`config.mk`:
```
export PLATFORM = ihp-sg13g2
export DESIGN_NAME = fetch_prefetch_buffer_flat
export DESIGN_NICKNAME = d
export VERILOG_FILES = /design/src/rtl/fetch_prefetch_buffer_pkg.sv /design/src/rtl/fetch_prefetch_buffer_if.sv /design/src/rtl/fetch_prefetch_buffer_fifo.sv /design/src/rtl/fetch_prefetch_buffer.sv /design/src/flat_wrapper.sv
export SDC_FILE = /design/constraint.sdc
export NUM_CORES = 1
export LEC_CHECK = 0
export BUFFER_PORTS_ARGS = -buffer_cell sg13g2_buf_4
export CAP_MARGIN = 10
export CORE_ASPECT_RATIO = 0.5
export CORE_MARGIN = 22
export CORE_UTILIZATION = 30
export DETAILED_ROUTE_END_ITERATION = 16
export HOLD_SLACK_MARGIN = 0.03
export PLACE_DENSITY = 0.52
export SKIP_CTS_REPAIR_TIMING = 1
export SLEW_MARGIN = 10
export SYNTH_ARGS = -nofsm -noshare
export SYNTH_HDL_FRONTEND = slang
export SYNTH_SLANG_ARGS = --single-unit
```
`constraint.sdc`:
```
create_clock -name clk -period 1.3 [get_ports clk]
set_input_delay 0.065 -clock clk [delete_from_list [all_inputs] [get_ports clk]]
set_output_delay 0.065 -clock clk [all_outputs]
set_load 0.05 [all_outputs]
```
`src/rtl/fetch_prefetch_buffer_pkg.sv`:
```
// Shared fetch-stage types: queue entry, decode-facing bundle, NOP encoding.
package fetch_prefetch_buffer_pkg;

    localparam logic [31:0] NOP_INSTRUCTION = 32'h0000_0013;

    typedef struct packed {
        logic [31:0] pc;
        logic [31:0] instruction;
    } fetch_entry_type;

    typedef struct packed {
        logic        valid;
        logic [31:0] pc;
        logic [31:0] instruction;
    } fetch_decode_type;

endpackage

```
`src/rtl/fetch_prefetch_buffer_if.sv`:
```
// Fetch front-end bus: program-memory port, redirect input, decode handshake.
interface fetch_prefetch_buffer_if #(
    parameter int PC_WIDTH        = 32,
    parameter int IMEM_ADDR_WIDTH = 5
);
    logic [IMEM_ADDR_WIDTH-1:0] imem_address;
    logic [31:0]                imem_read_data;
    logic                       redirect_valid;
    logic [PC_WIDTH-1:0]        redirect_pc;
    logic                       out_valid;
    logic                       out_ready;
    logic [PC_WIDTH-1:0]        out_pc;
    logic [31:0]                out_instruction;

    modport master (
        output imem_address,
        input  imem_read_data,
        input  redirect_valid,
        input  redirect_pc,
        output out_valid,
        input  out_ready,
        output out_pc,
        output out_instruction
    );

    modport slave (
        input  imem_address,
        output imem_read_data,
        output redirect_valid,
        output redirect_pc,
        input  out_valid,
        output out_ready,
        input  out_pc,
        input  out_instruction
    );
endinterface

```
`src/rtl/fetch_prefetch_buffer_fifo.sv`:
```
// DEPTH-entry synchronous FIFO of fetch entries with flush; head is registered storage.
module fetch_fifo
    import fetch_prefetch_buffer_pkg::*;
#(
    parameter  int DEPTH = 4,
    localparam int AW    = $clog2(DEPTH),
    localparam int CW    = AW + 1
) (
    input  logic            clk,
    input  logic            reset_n,
    input  logic            flush_i,
    input  logic            push_i,
    input  fetch_entry_type push_data_i,
    input  logic            pop_i,
    output fetch_entry_type head_o,
    output logic [CW-1:0]   count_o
);
    logic [AW-1:0]   wr_ptr_q, wr_ptr_d;
    logic [AW-1:0]   rd_ptr_q, rd_ptr_d;
    logic [CW-1:0]   count_q, count_d;
    logic            do_push, do_pop;
    fetch_entry_type mem_q [DEPTH];

    always_comb begin
        do_push  = push_i && !flush_i;
        do_pop   = pop_i && !flush_i && (count_q != '0);
        wr_ptr_d = wr_ptr_q;
        rd_ptr_d = rd_ptr_q;
        count_d  = count_q;
        if (flush_i) begin
            wr_ptr_d = '0;
            rd_ptr_d = '0;
            count_d  = '0;
        end else begin
            if (do_push) wr_ptr_d = wr_ptr_q + AW'(1);
            if (do_pop)  rd_ptr_d = rd_ptr_q + AW'(1);
            count_d = count_q + CW'(do_push) - CW'(do_pop);
        end
    end

    always_ff @(posedge clk or negedge reset_n) begin
        if (!reset_n) begin
            wr_ptr_q <= '0;
            rd_ptr_q <= '0;
            count_q  <= '0;
        end else begin
            wr_ptr_q <= wr_ptr_d;
            rd_ptr_q <= rd_ptr_d;
            count_q  <= count_d;
        end
    end

    // Storage needs no reset; count gates every read of it.
    always_ff @(posedge clk) begin
        if (do_push) mem_q[wr_ptr_q] <= push_data_i;
    end

    assign head_o  = mem_q[rd_ptr_q];
    assign count_o = count_q;

endmodule

```
`src/rtl/fetch_prefetch_buffer.sv`:
```
// Fetch front end: owns the PC, drives program memory, queues returned words for decode.
module fetch_prefetch_buffer
    import fetch_prefetch_buffer_pkg::*;
#(
    parameter int                PC_WIDTH        = 32,
    parameter int                IMEM_ADDR_WIDTH = 5,
    parameter int                DEPTH           = 4,
    parameter logic [PC_WIDTH-1:0] RESET_PC      = '0
) (
    input logic                   clk,
    input logic                   reset_n,
    fetch_prefetch_buffer_if.master bus
);
    localparam int CW = $clog2(DEPTH) + 1;

    logic [PC_WIDTH-1:0] fetch_pc_q, fetch_pc_d;
    logic [PC_WIDTH-1:0] inflight_pc_q, inflight_pc_d;
    logic                inflight_q, inflight_d;
    logic [CW:0]         occupancy;
    logic                issue;
    logic                redirect;
    logic                out_valid;
    logic                push, pop;
    logic [CW-1:0]       count;
    fetch_entry_type     head;
    fetch_entry_type     push_entry;

    assign redirect = bus.redirect_valid;

    // Credit counts the outstanding read; a same-cycle pop earns nothing.
    always_comb begin
        occupancy = {1'b0, count} + (CW + 1)'(inflight_q);
        issue     = occupancy < (CW + 1)'(DEPTH);
    end

    always_comb begin
        fetch_pc_d    = fetch_pc_q;
        inflight_pc_d = inflight_pc_q;
        inflight_d    = 1'b0;
        if (redirect) begin
            inflight_d    = 1'b1;
            inflight_pc_d = bus.redirect_pc;
            fetch_pc_d    = bus.redirect_pc + PC_WIDTH'(4);
        end else if (issue) begin
            inflight_d    = 1'b1;
            inflight_pc_d = fetch_pc_q;
            fetch_pc_d    = fetch_pc_q + PC_WIDTH'(4);
        end
    end

    always_ff @(posedge clk or negedge reset_n) begin
        if (!reset_n) begin
            fetch_pc_q    <= RESET_PC;
            inflight_pc_q <= RESET_PC;
            inflight_q    <= 1'b0;
        end else begin
            fetch_pc_q    <= fetch_pc_d;
            inflight_pc_q <= inflight_pc_d;
            inflight_q    <= inflight_d;
        end
    end

    assign bus.imem_address = redirect ? bus.redirect_pc[IMEM_ADDR_WIDTH-1:0]
                                       : fetch_pc_q[IMEM_ADDR_WIDTH-1:0];

    assign push       = inflight_q && !redirect;
    assign pop        = out_valid && bus.out_ready && !redirect;
    assign push_entry = '{pc: 32'(inflight_pc_q), instruction: bus.imem_read_data};

    fetch_fifo #(
        .DEPTH(DEPTH)
    ) u_fifo (
        .clk         (clk),
        .reset_n     (reset_n),
        .flush_i     (redirect),
        .push_i      (push),
        .push_data_i (push_entry),
        .pop_i       (pop),
        .head_o      (head),
        .count_o     (count)
    );

    assign out_valid           = (count != '0);
    assign bus.out_valid       = out_valid;
    assign bus.out_pc          = out_valid ? PC_WIDTH'(head.pc) : '0;
    assign bus.out_instruction = out_valid ? head.instruction : NOP_INSTRUCTION;

endmodule

```
`src/flat_wrapper.sv`:
```
// flat-port wrapper written by rule: the top's interface ports become plain ports
module fetch_prefetch_buffer_flat import fetch_prefetch_buffer_pkg::*;
#(
    parameter int                PC_WIDTH        = 32,
    parameter int                IMEM_ADDR_WIDTH = 5,
    parameter int                DEPTH           = 4,
    parameter logic [PC_WIDTH-1:0] RESET_PC      = '0
)
  (clk, reset_n, bus_imem_address, bus_imem_read_data, bus_redirect_valid, bus_redirect_pc, bus_out_valid, bus_out_ready, bus_out_pc, bus_out_instruction);
  fetch_prefetch_buffer_if #(.PC_WIDTH(PC_WIDTH), .IMEM_ADDR_WIDTH(IMEM_ADDR_WIDTH)) bus_i ();
  input logic clk;
  input logic reset_n;
  output wire logic [$bits(bus_i.imem_address)-1:0] bus_imem_address;
  input wire logic [$bits(bus_i.imem_read_data)-1:0] bus_imem_read_data;
  input wire logic [$bits(bus_i.redirect_valid)-1:0] bus_redirect_valid;
  input wire logic [$bits(bus_i.redirect_pc)-1:0] bus_redirect_pc;
  output wire logic [$bits(bus_i.out_valid)-1:0] bus_out_valid;
  input wire logic [$bits(bus_i.out_ready)-1:0] bus_out_ready;
  output wire logic [$bits(bus_i.out_pc)-1:0] bus_out_pc;
  output wire logic [$bits(bus_i.out_instruction)-1:0] bus_out_instruction;
  assign bus_imem_address = bus_i.imem_address;
  assign bus_i.imem_read_data = bus_imem_read_data;
  assign bus_i.redirect_valid = bus_redirect_valid;
  assign bus_i.redirect_pc = bus_redirect_pc;
  assign bus_out_valid = bus_i.out_valid;
  assign bus_i.out_ready = bus_out_ready;
  assign bus_out_pc = bus_i.out_pc;
  assign bus_out_instruction = bus_i.out_instruction;
  fetch_prefetch_buffer #(.PC_WIDTH(PC_WIDTH), .IMEM_ADDR_WIDTH(IMEM_ADDR_WIDTH), .DEPTH(DEPTH), .RESET_PC(RESET_PC)) u_core (.clk(clk), .reset_n(reset_n), .bus(bus_i));
endmodule
```
`ihp-sg13g2_excerpts/config.mk`:
```
# Excerpt of ihp-sg13g2/config.mk
# The design's config.mk overrides what is set with ?=.
export DONT_USE_CELLS += \
sg13g2_lgcp_1 \
sg13g2_sighold \
sg13g2_slgcp_1 \
sg13g2_dfrbp_2
export IO_PLACER_V ?= Metal2
export IO_PLACER_H ?= Metal3
export CORE_MARGIN ?= 17.5
export PLACE_DENSITY ?= 0.65
export MIN_ROUTING_LAYER    ?= Metal2
export MAX_ROUTING_LAYER    ?= Metal5
```
`ihp-sg13g2_excerpts/tech.lef`:
```
# Excerpt of ihp-sg13g2/lef/sg13g2_tech.lef
LAYER Metal2
  TYPE ROUTING ;
  DIRECTION VERTICAL ;
  PITCH 0.48 ;
  WIDTH 0.20 ;
END Metal2
LAYER Metal3
  TYPE ROUTING ;
  DIRECTION HORIZONTAL ;
  PITCH 0.42 ;
  WIDTH 0.20 ;
END Metal3
LAYER Metal4
  TYPE ROUTING ;
  DIRECTION VERTICAL ;
  PITCH 0.48 ;
  WIDTH 0.20 ;
END Metal4
LAYER Metal5
  TYPE ROUTING ;
  DIRECTION HORIZONTAL ;
  PITCH 0.42 ;
  WIDTH 0.20 ;
END Metal5
# Excerpt of ihp-sg13g2/lef/sg13g2_stdcell.lef
SITE CoreSite
  CLASS CORE ;
  SIZE 0.48 BY 3.78 ;
END CoreSite
```
`ihp-sg13g2_excerpts/setRC.tcl`:
```
# Excerpt of ihp-sg13g2/setRC.tcl
# Resistance in kohm and capacitance in pF, per um of wire. Final timing uses extracted values instead.
set_layer_rc -layer Metal2 -resistance 2.53519E-03 -capacitance 1.69121E-04
set_layer_rc -layer Metal3 -resistance 1.54329E-03 -capacitance 1.82832E-04
set_layer_rc -layer Metal4 -resistance 6.31424E-04 -capacitance 1.66454E-04
set_layer_rc -layer Metal5 -resistance 6.84051E-04 -capacitance 8.57431E-05
set_wire_rc -signal -resistance 2.07259E-03 -capacitance 1.73072E-04
set_wire_rc -clock -resistance 2.48603E-03 -capacitance 1.44812E-04
```
`ihp-sg13g2_excerpts/cells.lib`:
```
/* Parts of the Liberty data used for synthesis and timing (excerpt, values as in the source). It
   holds, for a selection of cell families, the type with the most instances after synthesis of the
   first run. Some cells of the worst setup path after synthesis of the first run are included. Some
   of that path's arcs have their delay table, with only the index points near the path's slews and
   loads. The other tables are samples, cut to their first index points. Everything else is left
   out. */
/* ihp-sg13g2/lib/sg13g2_stdcell_typ_1p20V_25C.lib */
library (sg13g2_stdcell_typ_1p20V_25C) {
  delay_model : table_lookup;
  capacitive_load_unit (1,pf);
  leakage_power_unit : "1pW";
  time_unit : "1ns";
  voltage_unit : "1V";
  input_threshold_pct_fall : 50;
  input_threshold_pct_rise : 50;
  nom_temperature : 25;
  nom_voltage : 1.2;
  output_threshold_pct_fall : 50;
  output_threshold_pct_rise : 50;
  slew_lower_threshold_pct_fall : 20;
  slew_lower_threshold_pct_rise : 20;
  slew_upper_threshold_pct_fall : 80;
  slew_upper_threshold_pct_rise : 80;
  operating_conditions (sg13g2_stdcell_typ_1p20V_25C) {
    process : 1;
    temperature : 25;
    voltage : 1.2;
  }
  lu_table_template (TIMING_DELAY_7x7ds1) {
    variable_1 : input_net_transition;
    variable_2 : total_output_net_capacitance;
  }
  power_lut_template (passive_POWER_7x1ds1) {
    variable_1 : input_transition_time;
  }
  cell (sg13g2_and2_1) {
    area : 9.072;
    cell_leakage_power : 137.61;
    pin (X) {
      direction : "output";
      function : "(A*B)";
      max_capacitance : 0.3;
    }
    pin (A) {
      direction : "input";
      capacitance : 0.00254256;
    }
    pin (B) {
      direction : "input";
      capacitance : 0.00253612;
    }
  }
  cell (sg13g2_buf_4) {
    area : 14.5152;
    pin (X) {
      direction : "output";
      function : "A";
      max_capacitance : 1.2;
      timing () {
        related_pin : "A";
        timing_sense : positive_unate;
        timing_type : combinational;
        cell_fall (TIMING_DELAY_7x7ds1) {
          index_1 ("0.0186, 0.0966");
          index_2 ("0.001, 0.0936");
          values ( \
            "0.0624446, 0.126646", \
            "0.0998451, 0.165055" \
          );
        }
      }
    }
    pin (A) {
      direction : "input";
      capacitance : 0.00370215;
    }
  }
  cell (sg13g2_dfrbpq_1) {
    area : 48.9888;
    cell_leakage_power : 510.516;
    pin (Q) {
      direction : "output";
      function : "IQ";
      max_capacitance : 0.3;
      timing () {
        related_pin : "CLK";
        timing_sense : non_unate;
        timing_type : rising_edge;
        cell_rise (TIMING_DELAY_7x7ds1) {
          index_1 ("0.0186, 0.0966");
          index_2 ("0.001, 0.0234");
          values ( \
            "0.156312, 0.221556", \
            "0.193883, 0.259702" \
          );
        }
      }
    }
    pin (CLK) {
      direction : "input";
      capacitance : 0.00276968;
      internal_power () {
        rise_power (passive_POWER_7x1ds1) {
          index_1 ("0.0186, 0.0966");
          values ( \
            "0.0110468, 0.0106605" \
          );
        }
      }
    }
    pin (D) {
      direction : "input";
      capacitance : 0.00141962;
    }
    pin (RESET_B) {
      direction : "input";
      capacitance : 0.00508666;
    }
    ff (IQ,IQN) {
      clear : "RESET_B'";
      clocked_on : "CLK";
      next_state : "D";
    }
  }
  cell (sg13g2_mux2_1) {
    area : 18.144;
    cell_leakage_power : 246.339;
    pin (X) {
      direction : "output";
      function : "(!S*A0)+(S*A1)";
      max_capacitance : 0.3;
    }
    pin (A0) {
      direction : "input";
      capacitance : 0.00278055;
    }
    pin (A1) {
      direction : "input";
      capacitance : 0.00288461;
    }
    pin (S) {
      direction : "input";
      capacitance : 0.00505031;
    }
  }
  cell (sg13g2_nand4_1) {
    area : 10.8864;
    pin (Y) {
      direction : "output";
      function : "!(A*B*C*D)";
      max_capacitance : 0.3;
      timing () {
        related_pin : "D";
        timing_sense : negative_unate;
        timing_type : combinational;
        cell_fall (TIMING_DELAY_7x7ds1) {
          index_1 ("0.0186, 0.0966");
          index_2 ("0.001, 0.0234");
          values ( \
            "0.0829563, 0.26089", \
            "0.108794, 0.289985" \
          );
        }
      }
    }
    pin (A) {
      direction : "input";
      capacitance : 0.00287103;
    }
    pin (B) {
      direction : "input";
      capacitance : 0.00301034;
    }
    pin (C) {
      direction : "input";
      capacitance : 0.00302907;
    }
    pin (D) {
      direction : "input";
      capacitance : 0.00299934;
    }
  }
  cell (sg13g2_nor4_1) {
    area : 10.8864;
    pin (Y) {
      direction : "output";
      function : "!(A+B+C+D)";
      max_capacitance : 0.3;
      timing () {
        related_pin : "B";
        timing_sense : negative_unate;
        timing_type : combinational;
        cell_rise (TIMING_DELAY_7x7ds1) {
          index_1 ("0.0186, 0.0966, 0.174");
          index_2 ("0.001, 0.0234");
          values ( \
            "0.110973, 0.377816", \
            "0.136035, 0.404107", \
            "0.152795, 0.425111" \
          );
        }
      }
    }
    pin (A) {
      direction : "input";
      capacitance : 0.00298675;
    }
    pin (B) {
      direction : "input";
      capacitance : 0.003003;
    }
    pin (C) {
      direction : "input";
      capacitance : 0.00297233;
    }
    pin (D) {
      direction : "input";
      capacitance : 0.00283259;
    }
  }
}
```
== Cells and area after synthesis of the first run, for the excerpt's cell types ==
Instances and area
  dfrbpq_1: number 328, total area 16068.3 sq um
  mux2_1: number 310, total area 5624.6 sq um
  and2_1: number 74, total area 671.3 sq um
  nand4_1: number 12, total area 130.6 sq um
  nor4_1: number 9, total area 98.0 sq um
  buf_4: number 7, total area 101.6 sq um
  other types (29): number 409, total area 5878.7 sq um
  total: number 1149, total area 28573.2 sq um

== Worst setup path after synthesis of the first run, arc by arc ==
OpenSTA, ideal clock, no wires.
Launch
  kind: flip-flop to flip-flop
  launch clock arrival: 0.0000 ns
Arcs
  dfrbpq_1: pins CLK -> Q, transitions rise -> rise, input transition 0.0000 ns, load capacitance 0.0177 pF, arc delay 0.1959 ns
  nand2_1: pins B -> Y, transitions rise -> fall, input transition 0.0812 ns, load capacitance 0.0033 pF, arc delay 0.0653 ns
  o21ai_1: pins A1 -> Y, transitions fall -> rise, input transition 0.0387 ns, load capacitance 0.0027 pF, arc delay 0.0859 ns
  buf_2: pins A -> X, transitions rise -> rise, input transition 0.0661 ns, load capacitance 0.0187 pF, arc delay 0.1063 ns
  nand4_1: pins D -> Y, transitions rise -> fall, input transition 0.0509 ns, load capacitance 0.0036 pF, arc delay 0.1140 ns
  buf_4: pins A -> X, transitions fall -> fall, input transition 0.0909 ns, load capacitance 0.0292 pF, arc delay 0.1169 ns
  buf_8: pins A -> X, transitions fall -> fall, input transition 0.0389 ns, load capacitance 0.0433 pF, arc delay 0.0877 ns
  nor4_1: pins B -> Y, transitions fall -> rise, input transition 0.0322 ns, load capacitance 0.0051 pF, arc delay 0.1644 ns
  xnor2_1: pins B -> Y, transitions rise -> rise, input transition 0.1493 ns, load capacitance 0.0029 pF, arc delay 0.1208 ns
  mux2_1: pins A1 -> X, transitions rise -> rise, input transition 0.0764 ns, load capacitance 0.0014 pF, arc delay 0.0997 ns
At the end point
  arrival time: 1.1568 ns
  data required time: 1.1816 ns
  slack: 0.0248 ns

==> results of run 1 <==
cells in the final DEF (no fill, tap or decap), types with 34 or more instances in the layout:
cell / instances
o21ai_1: 39
and2_1: 61
mux2_1: 310
buf_16: 83
nand2_1: 52
buf_4: 130
buf_8: 79
dfrbpq_1: 320
buf_2: 34
dlygate4sd3_1: 56
buf_1: 114
mux4_1: 64
tiehi: 256
synthesized netlist by cell type (all sizes together) (19+ instances only):
| master | n |
|---|---|
| nand2 | 54 |
| xor2 | 27 |
| and2 | 75 |
| o21ai | 39 |
| buf | 89 |
| mux4 | 64 |
| xnor2 | 27 |
| mux2 | 312 |
| dfrbpq | 328 |
| nor2 | 19 |
per-stage QoR:
step / hold WS [ps] / cell area (µm²) / util
after floorplan: 162 / 30400 / -
after global placement: 254 / 34400 / 0.366
after detailed placement: 253 / 34400 / 0.366
after CTS: -73.8 / 37000 / 0.393
after global routing: 31.8 / 39300 / 0.418
final: 54.7 / 39300 / 0.418
registers in the layout, indices dropped and copies added (netlist names):
| signal | cells |
|---|---|
| u_core.fetch_pc_q | 32 |
| u_core.inflight_pc_q | 32 |
| u_core.inflight_q | 1 |
| u_core.u_fifo.count_o | 3 |
| u_core.u_fifo.mem_q | 256 |
| u_core.u_fifo.rd_ptr_q | 2 |
| u_core.u_fifo.wr_ptr_q | 2 |
power by group through the flow:
stage / registers, W / clock network, W / logic (W)
global placement: 0.0207 / 0 / 0.0107
detailed placement: 0.0207 / 0 / 0.0107
global route: 0.0210 / 0.0100 / 0.0130
floorplan: 0.0201 / 0 / 0.00741
finish: 0.0206 / 0.00954 / 0.0122
CTS: 0.0206 / 0.00967 / 0.0108
area by class of cell:
type,instances,area (µm²)
inverter,17,98.0
multi-input combinational,714,11700
timing repair buffer,439,6980
sequential,328,16100
tie,256,1860
fill,5406,54700
clock buffer,57,2590
worst max-delay path by stage:
stage | to | start | cells past startpoint | slack (ps)
5_1_grt | u_core.fetch_pc_q[24] | u_core.fetch_pc_q[6] | 9 | -140
6_report | u_core.fetch_pc_q[24] | u_core.fetch_pc_q[6] | 9 | -70
3_5_place_dp | u_core.fetch_pc_q[29] | bus_redirect_valid | 10 | -140
3_3_place_gp | u_core.u_fifo.mem_q[3][56] | bus_redirect_valid | 8 | -90
2_1_floorplan | u_core.fetch_pc_q[28] | u_core.fetch_pc_q[14] | 9 | 20
4_1_cts | bus_out_instruction[19] | u_core.u_fifo.count_o[2] | 7 | -250
kinds of logic after synthesis:
logic type	count (synthesis)	share of synthesized area
AOI/OAI and AO/OA	61	0.0203
xor gates and xnor gates	54	0.0274
buffers and inverters	106	0.0336
DFF	328	0.562
muxes	376	0.284
other	1	0.000254
and+or+nand+nor	223	0.0725
worst max-delay path: cells and delay by family (launching register included):
family | cells | cell delay (ps)
XOR/XNOR | 1 | 120
AND/OR/NAND/NOR | 3 | 410
buffers and inverters | 3 | 300
flip-flops | 1 | 180
multiplexers | 2 | 230
metal layers:
layer   wire length [µm]  global-route usage  part of all wire
Metal5                 0                   0                 0
Metal4               116                   0            0.0021
Metal3             24800              0.0951              0.44
Metal2             31200               0.135              0.56
==> metrics.md, run 1 <==
| Metric | Value |
|---|---|
| Final worst setup slack | -69.5 ps |
| Clk Latency, worst-skew pair | 280 ps |
| Tightest Pin Transition | 244 ps |
| Seq pwr share | 0.486 |
| Largest net degree at the start of global routing | 9 |
| Pwr Total | 0.0423 W |
| Net switching power | 0.00955 W |
| Worst Hold Path Cells | 4 |
| Switching Share | 0.226 |
| Reg2Reg Launch Point | u_core.fetch_pc_q[6] |
| Pre-CTS setup slack | -138 ps |
| Pleak | 3780 nW |
| Netlist cell types | 35 |
| Top cells by area, synth | dfrbpq_1 (56%), mux2_1 (20%), mux4_1 (8.5%) |
| Worst-path cell chain | mux2_2, buf_1, and4_1, nand4_1, buf_4, buf_1, nor4_2, xnor2_1, mux2_1 |
| TritonCTS Buffers | 50 |
| Core box area | 0.0940 mm² |
| Cell Int Power | 0.0327 W |
| Maximum clock rate | 730 MHz |
| Pins over their slew limit | 0 |
| Hold crit path type | input pin to flop |
| Fin. Hold Viols | 0 |
| Yosys top cell by area | dfrbpq_1 |
| DP Cell Count | 1,668 |
| Crit path max-delay cell type | dfrbpq_1 |
| Clock root buffer | buf_16 |
| Pre-antenna DRT Iters | 4 |
| Final net count | 1,874 |
| Worst-path clk slew | 30 ps |
| Setup-violating endpoint count in the final report | 4 |
| Yosys top cell area share | 0.562 |
| RD Place Congestion | 0.458 |
| Num ports | 138 |
| DR vias/cell | 5.55 |
| Reg2reg end | u_core.fetch_pc_q[24] |
| Initial core utilization | 0.304 |
| Antenna diodes | 0 |
| Critical path arrival | 1530 ps |
| Reg2Reg Depth | 9 |
| Hold endpoint | u_core.fetch_pc_q[4] |
| Register area share after synthesis | 0.562 |
| Initial antenna violation count | 0 |
| Final ANT Viol Nets | 0 |
| Share of cells above drive strength 1 | 0.210 |
| RSZ-0062 raised after global routing | true |
| CTS sink cnt | 328 |
| CTS HTree Levels | 3 |
| Gr usage total | 0.0566 |
| Vias in the first global route | 11,200 |
| Total number of vias | 10,100 |
| Hold Crit Start | bus_redirect_pc[4] |
| Worst slew margin | 0.903 |
| Top cell by count, worst path | buf_1 |
| DRC viols | 0 |
| Status | finished, violations left |
| Min Tclk post-route | 1370 ps |
| Top_reg_cell synth | dfrbpq_1 |
| Critical path class | flop to flop |
| Flops & latches, synth | 328 |
| Clock Power Share | 0.225 |
| MaxCap Viol Count | 0 |
| Port Buffers | 137 |
| Mapped cell area | 0.0286 mm² |
| WL/cell | 31.0 µm |
| Final TNS setup | -146 ps |
| Die Area | 0.126 mm² |
| Power per cell area | 1080 mW/mm² |
| Global-route wire length before repair | 83,100 µm |
| Critical Path Start Type | flop |
| Row count | 57 |
| Post-detailed-routing wire length | 56,100 µm |
| Max FO, Critical Path | 8 |
| Cells after Synth | 1,149 |
| Synth warn | 1 |
| Final Non-Filler Cells | 1,811 |
| Starting DRT DRC Count | 304 |
| Area grow syn2layout | 37.5% |
| Required time worst endpoint | 1460 ps |
| Fin crit share | 1.05 |
| Failing checks | setup timing |
| R2r setup slk | -70 ps |
| Clk_skew | 10.7 ps |
| Mean post-synth cell area | 24.9 µm² |
| CP max stage delay | 180 ps |
| CP Capture Type | flop |
| Dpl hpwl | 41,800 µm |
| Grt total ovfl | 0 |
| Max-fanout violation count | 0 |
| Worst-case clock buffer depth | 3 |
| Die X | 480 µm |
| TritonCTS clock tree | built |
| Well-Tap Cells | 0 |
| Die height | 262 µm |
| Comb pwr share | 0.288 |
| Worst VDD drop | 24,400 µV |
Note: power is estimated with default switching activity, not from simulation.
==> inputs of run 2 (changes only) <==
--- a/config.mk
+++ b/config.mk
@@ -12,9 +12,10 @@
 export CORE_UTILIZATION = 30
 export DETAILED_ROUTE_END_ITERATION = 16
 export HOLD_SLACK_MARGIN = 0.03
-export PLACE_DENSITY = 0.52
+export PLACE_DENSITY = 0.45
 export SKIP_CTS_REPAIR_TIMING = 1
 export SLEW_MARGIN = 10
 export SYNTH_ARGS = -nofsm -noshare
 export SYNTH_HDL_FRONTEND = slang
 export SYNTH_SLANG_ARGS = --single-unit
+export TNS_END_PERCENT = 30
==> metrics.md, run 2 (same netlist as run 1, synthesis figures left out) <==
| Metric | Value |
|---|---|
| Critical path class | flop to flop |
| Port Buffers | 137 (unchanged) |
| TritonCTS clock tree | built |
| Num ports | 138 (unchanged) |
| CTS sink cnt | 328 (unchanged) |
| Register area | 0.0161 mm² (about the same) |
| WL/cell | 32.4 µm (+4.7%) |
| Worst-path clk slew | 30 ps (about the same) |
| Worst-case clock buffer depth | 3 (unchanged) |
| Clock root buffer | buf_16 |
| Critical Path Start Type | flop |
| Fin crit share | 1.02 (-0.0312) |
| Antenna diodes | 0 (unchanged) |
| Share of cells above drive strength 1 | 0.208 (-0.00196) |
| CP Capture Type | flop |
| Worst slew margin | 0.912 (+0.00930) |
| Metal4 WL | 205 µm (+77%) |
| DRC viols | 0 (unchanged) |
| Initial core utilization | 0.304 (unchanged) |
| R2r setup slk | -30 ps (+40 ps) |
| Well-Tap Cells | 0 (unchanged) |
| Largest reg by FF count | u_core.u_fifo.mem_q |
| Total number of vias | 10,100 (+0.34%) |
| Commonest cells after routing, fill and taps aside | dfrbpq_1 (321), mux2_1 (310), tiehi (256) |
| Worst VDD drop | 17,400 µV (-29%) |
| Most common cell after layout, fill and taps aside | dfrbpq_1 |
| Pwr Total | 0.0420 W (-0.78%) |
| RSZ-0062 raised after global routing | true |
| CTS HTree Levels | 3 (unchanged) |
| Biggest regs | u_core.u_fifo.mem_q: 256 flops, u_core.fetch_pc_q: 32 flops, u_core.inflight_pc_q: 32 flops |
| Hold endpoint | u_core.u_fifo.count_o[2] |
| Grt total ovfl | 0 (unchanged) |
| Largest net degree at the start of global routing | 9 (unchanged) |
| Setup-violating endpoint count in the final report | 10 (+6) |
| Area taken by multi-input logic gates | 0.0117 mm² (+0.19%) |
| Dpl hpwl | 43,800 µm (+4.7%) |
| Die X | 480 µm (unchanged) |
| Reg2reg end | u_core.fetch_pc_q[29] |
| Hold crit path type | input pin to flop |
| Largest register FFs | 256 (unchanged) |
| Gr usage total | 0.0593 (+0.00273) |
| Min Tclk post-route | 1330 ps (-40.5 ps) |
| Die Area | 0.126 mm² (unchanged) |
| Critical path arrival | 1490 ps (-40 ps) |
| Die height | 262 µm (unchanged) |
| Area grow syn2layout | 36.9% |
| Clk_skew | 5.69 ps (-4.97 ps) |
| Final worst setup slack | -29.0 ps (+40.5 ps) |
| RD Place Congestion | 0.460 (+0.52%) |
| DR vias/cell | 5.59 (+0.73%) |
| Post-DP Area | 0.0343 mm² (-0.22%) |
| Post-route Metal2 wirelength | 33,200 µm (+6.6%) |
| Fill count | 5,450 (+0.81%) |
| Required time worst endpoint | 1460 ps (about the same) |
| Pleak | 3790 nW (+0.11%) |
| Final Cell Area | 0.0391 mm² (-0.46%) |
| Reg2Reg Depth | 8 (-1) |
| Final net count | 1,867 (-0.37%) |
| Hold Crit Start | bus_out_ready |
| Global-route wire length before repair | 86,600 µm (+4.1%) |
| Starting DRT DRC Count | 322 (+5.9%) |
| Core box area | 0.0940 mm² (unchanged) |
| Vias in the first global route | 11,300 (+1.5%) |
| Length of routed Metal3 wiring | 25,000 µm (+0.96%) |
| Worst Hold Path Cells | 4 (unchanged) |
| MaxCap Viol Count | 0 (unchanged) |
| Final ANT Viol Nets | 0 (unchanged) |
| Power per cell area | 1070 mW/mm² (-0.32%) |
| Post-detailed-routing wire length | 58,500 µm (+4.3%) |
| Status | finished, violations left |
| Pins over their slew limit | 0 (unchanged) |
| Fin. Hold Viols | 0 (unchanged) |
| Reg2Reg Launch Point | u_core.fetch_pc_q[4] |
| TritonCTS Buffers | 50 (unchanged) |
| Clk Latency, worst-skew pair | 280 ps (about the same) |
| Max-fanout violation count | 0 (unchanged) |
| Tightest Pin Transition | 221 ps (-23.3 ps) |
| Row count | 57 (unchanged) |
| Post-layout util | 0.416 (-0.00191) |
| Initial antenna violation count | 0 (unchanged) |
| Max FO, Critical Path | 8 (unchanged) |
| Pre-antenna DRT Iters | 4 (unchanged) |
| Failing checks | setup timing |
| Maximum clock rate | 752 MHz (+3.0%) |
## run 2: how the worst max path moves through the flow
stage               slack, ps                      from                      end
CTS                      -290  u_core.u_fifo.count_o[2]  bus_out_instruction[20]
global route             -130     u_core.fetch_pc_q[13]    u_core.fetch_pc_q[30]
detailed placement       -180        bus_redirect_valid    u_core.fetch_pc_q[29]
floorplan                  20     u_core.fetch_pc_q[14]    u_core.fetch_pc_q[28]
global placement         -100        bus_redirect_valid    u_core.fetch_pc_q[24]
finish                    -30      u_core.fetch_pc_q[4]    u_core.fetch_pc_q[29]
## run 2: stage by stage
stage / worst slack (ps) / cells / TNS, ps / hold slack, ps
after global placement: -103 / 1664 / -1930 / 256
after global routing: -134 / 1804 / -6110 / 31.4
final: -29.0 / 1804 / -115 / 62.8
after floorplan: 24.8 / 1404 / 0 / 162
after CTS: -286 / 1722 / -14840 / -87.4
after detailed placement: -178 / 1665 / -3060 / 252
## run 2: layout make-up
| type | instances | share of cell area |
|---|---|---|
| Inverter | 17 | 0.00251 |
| Tie cell | 256 | 0.0475 |
| Sequential cell | 328 | 0.411 |
| Clock buffer | 57 | 0.0661 |
| Multi-Input combinational cell | 714 | 0.299 |
| Timing Repair Buffer | 432 | 0.173 |
## run 2: layer usage
metal / track usage / share of wire
Metal2: 0.144 / 0.57
Metal3: 0.0973 / 0.43
Metal4: 0 / 0.0035
Metal5: 0 / 0
## run 2: power breakdown
part	internal, W	switching, W
Clock	0.00637	0.00316
Combinational	0.00689	0.00494
Sequential	0.0191	0.00148
## run 2: worst max-delay path: stages, from the launching register on
cell and delay (ps):
dfrbpq_2 190, nor2b_2 110, a21o_1 130, nand4_1 160, buf_4 150, buf_1 90
nor4_2 150, xor2_1 130, mux2_1 100
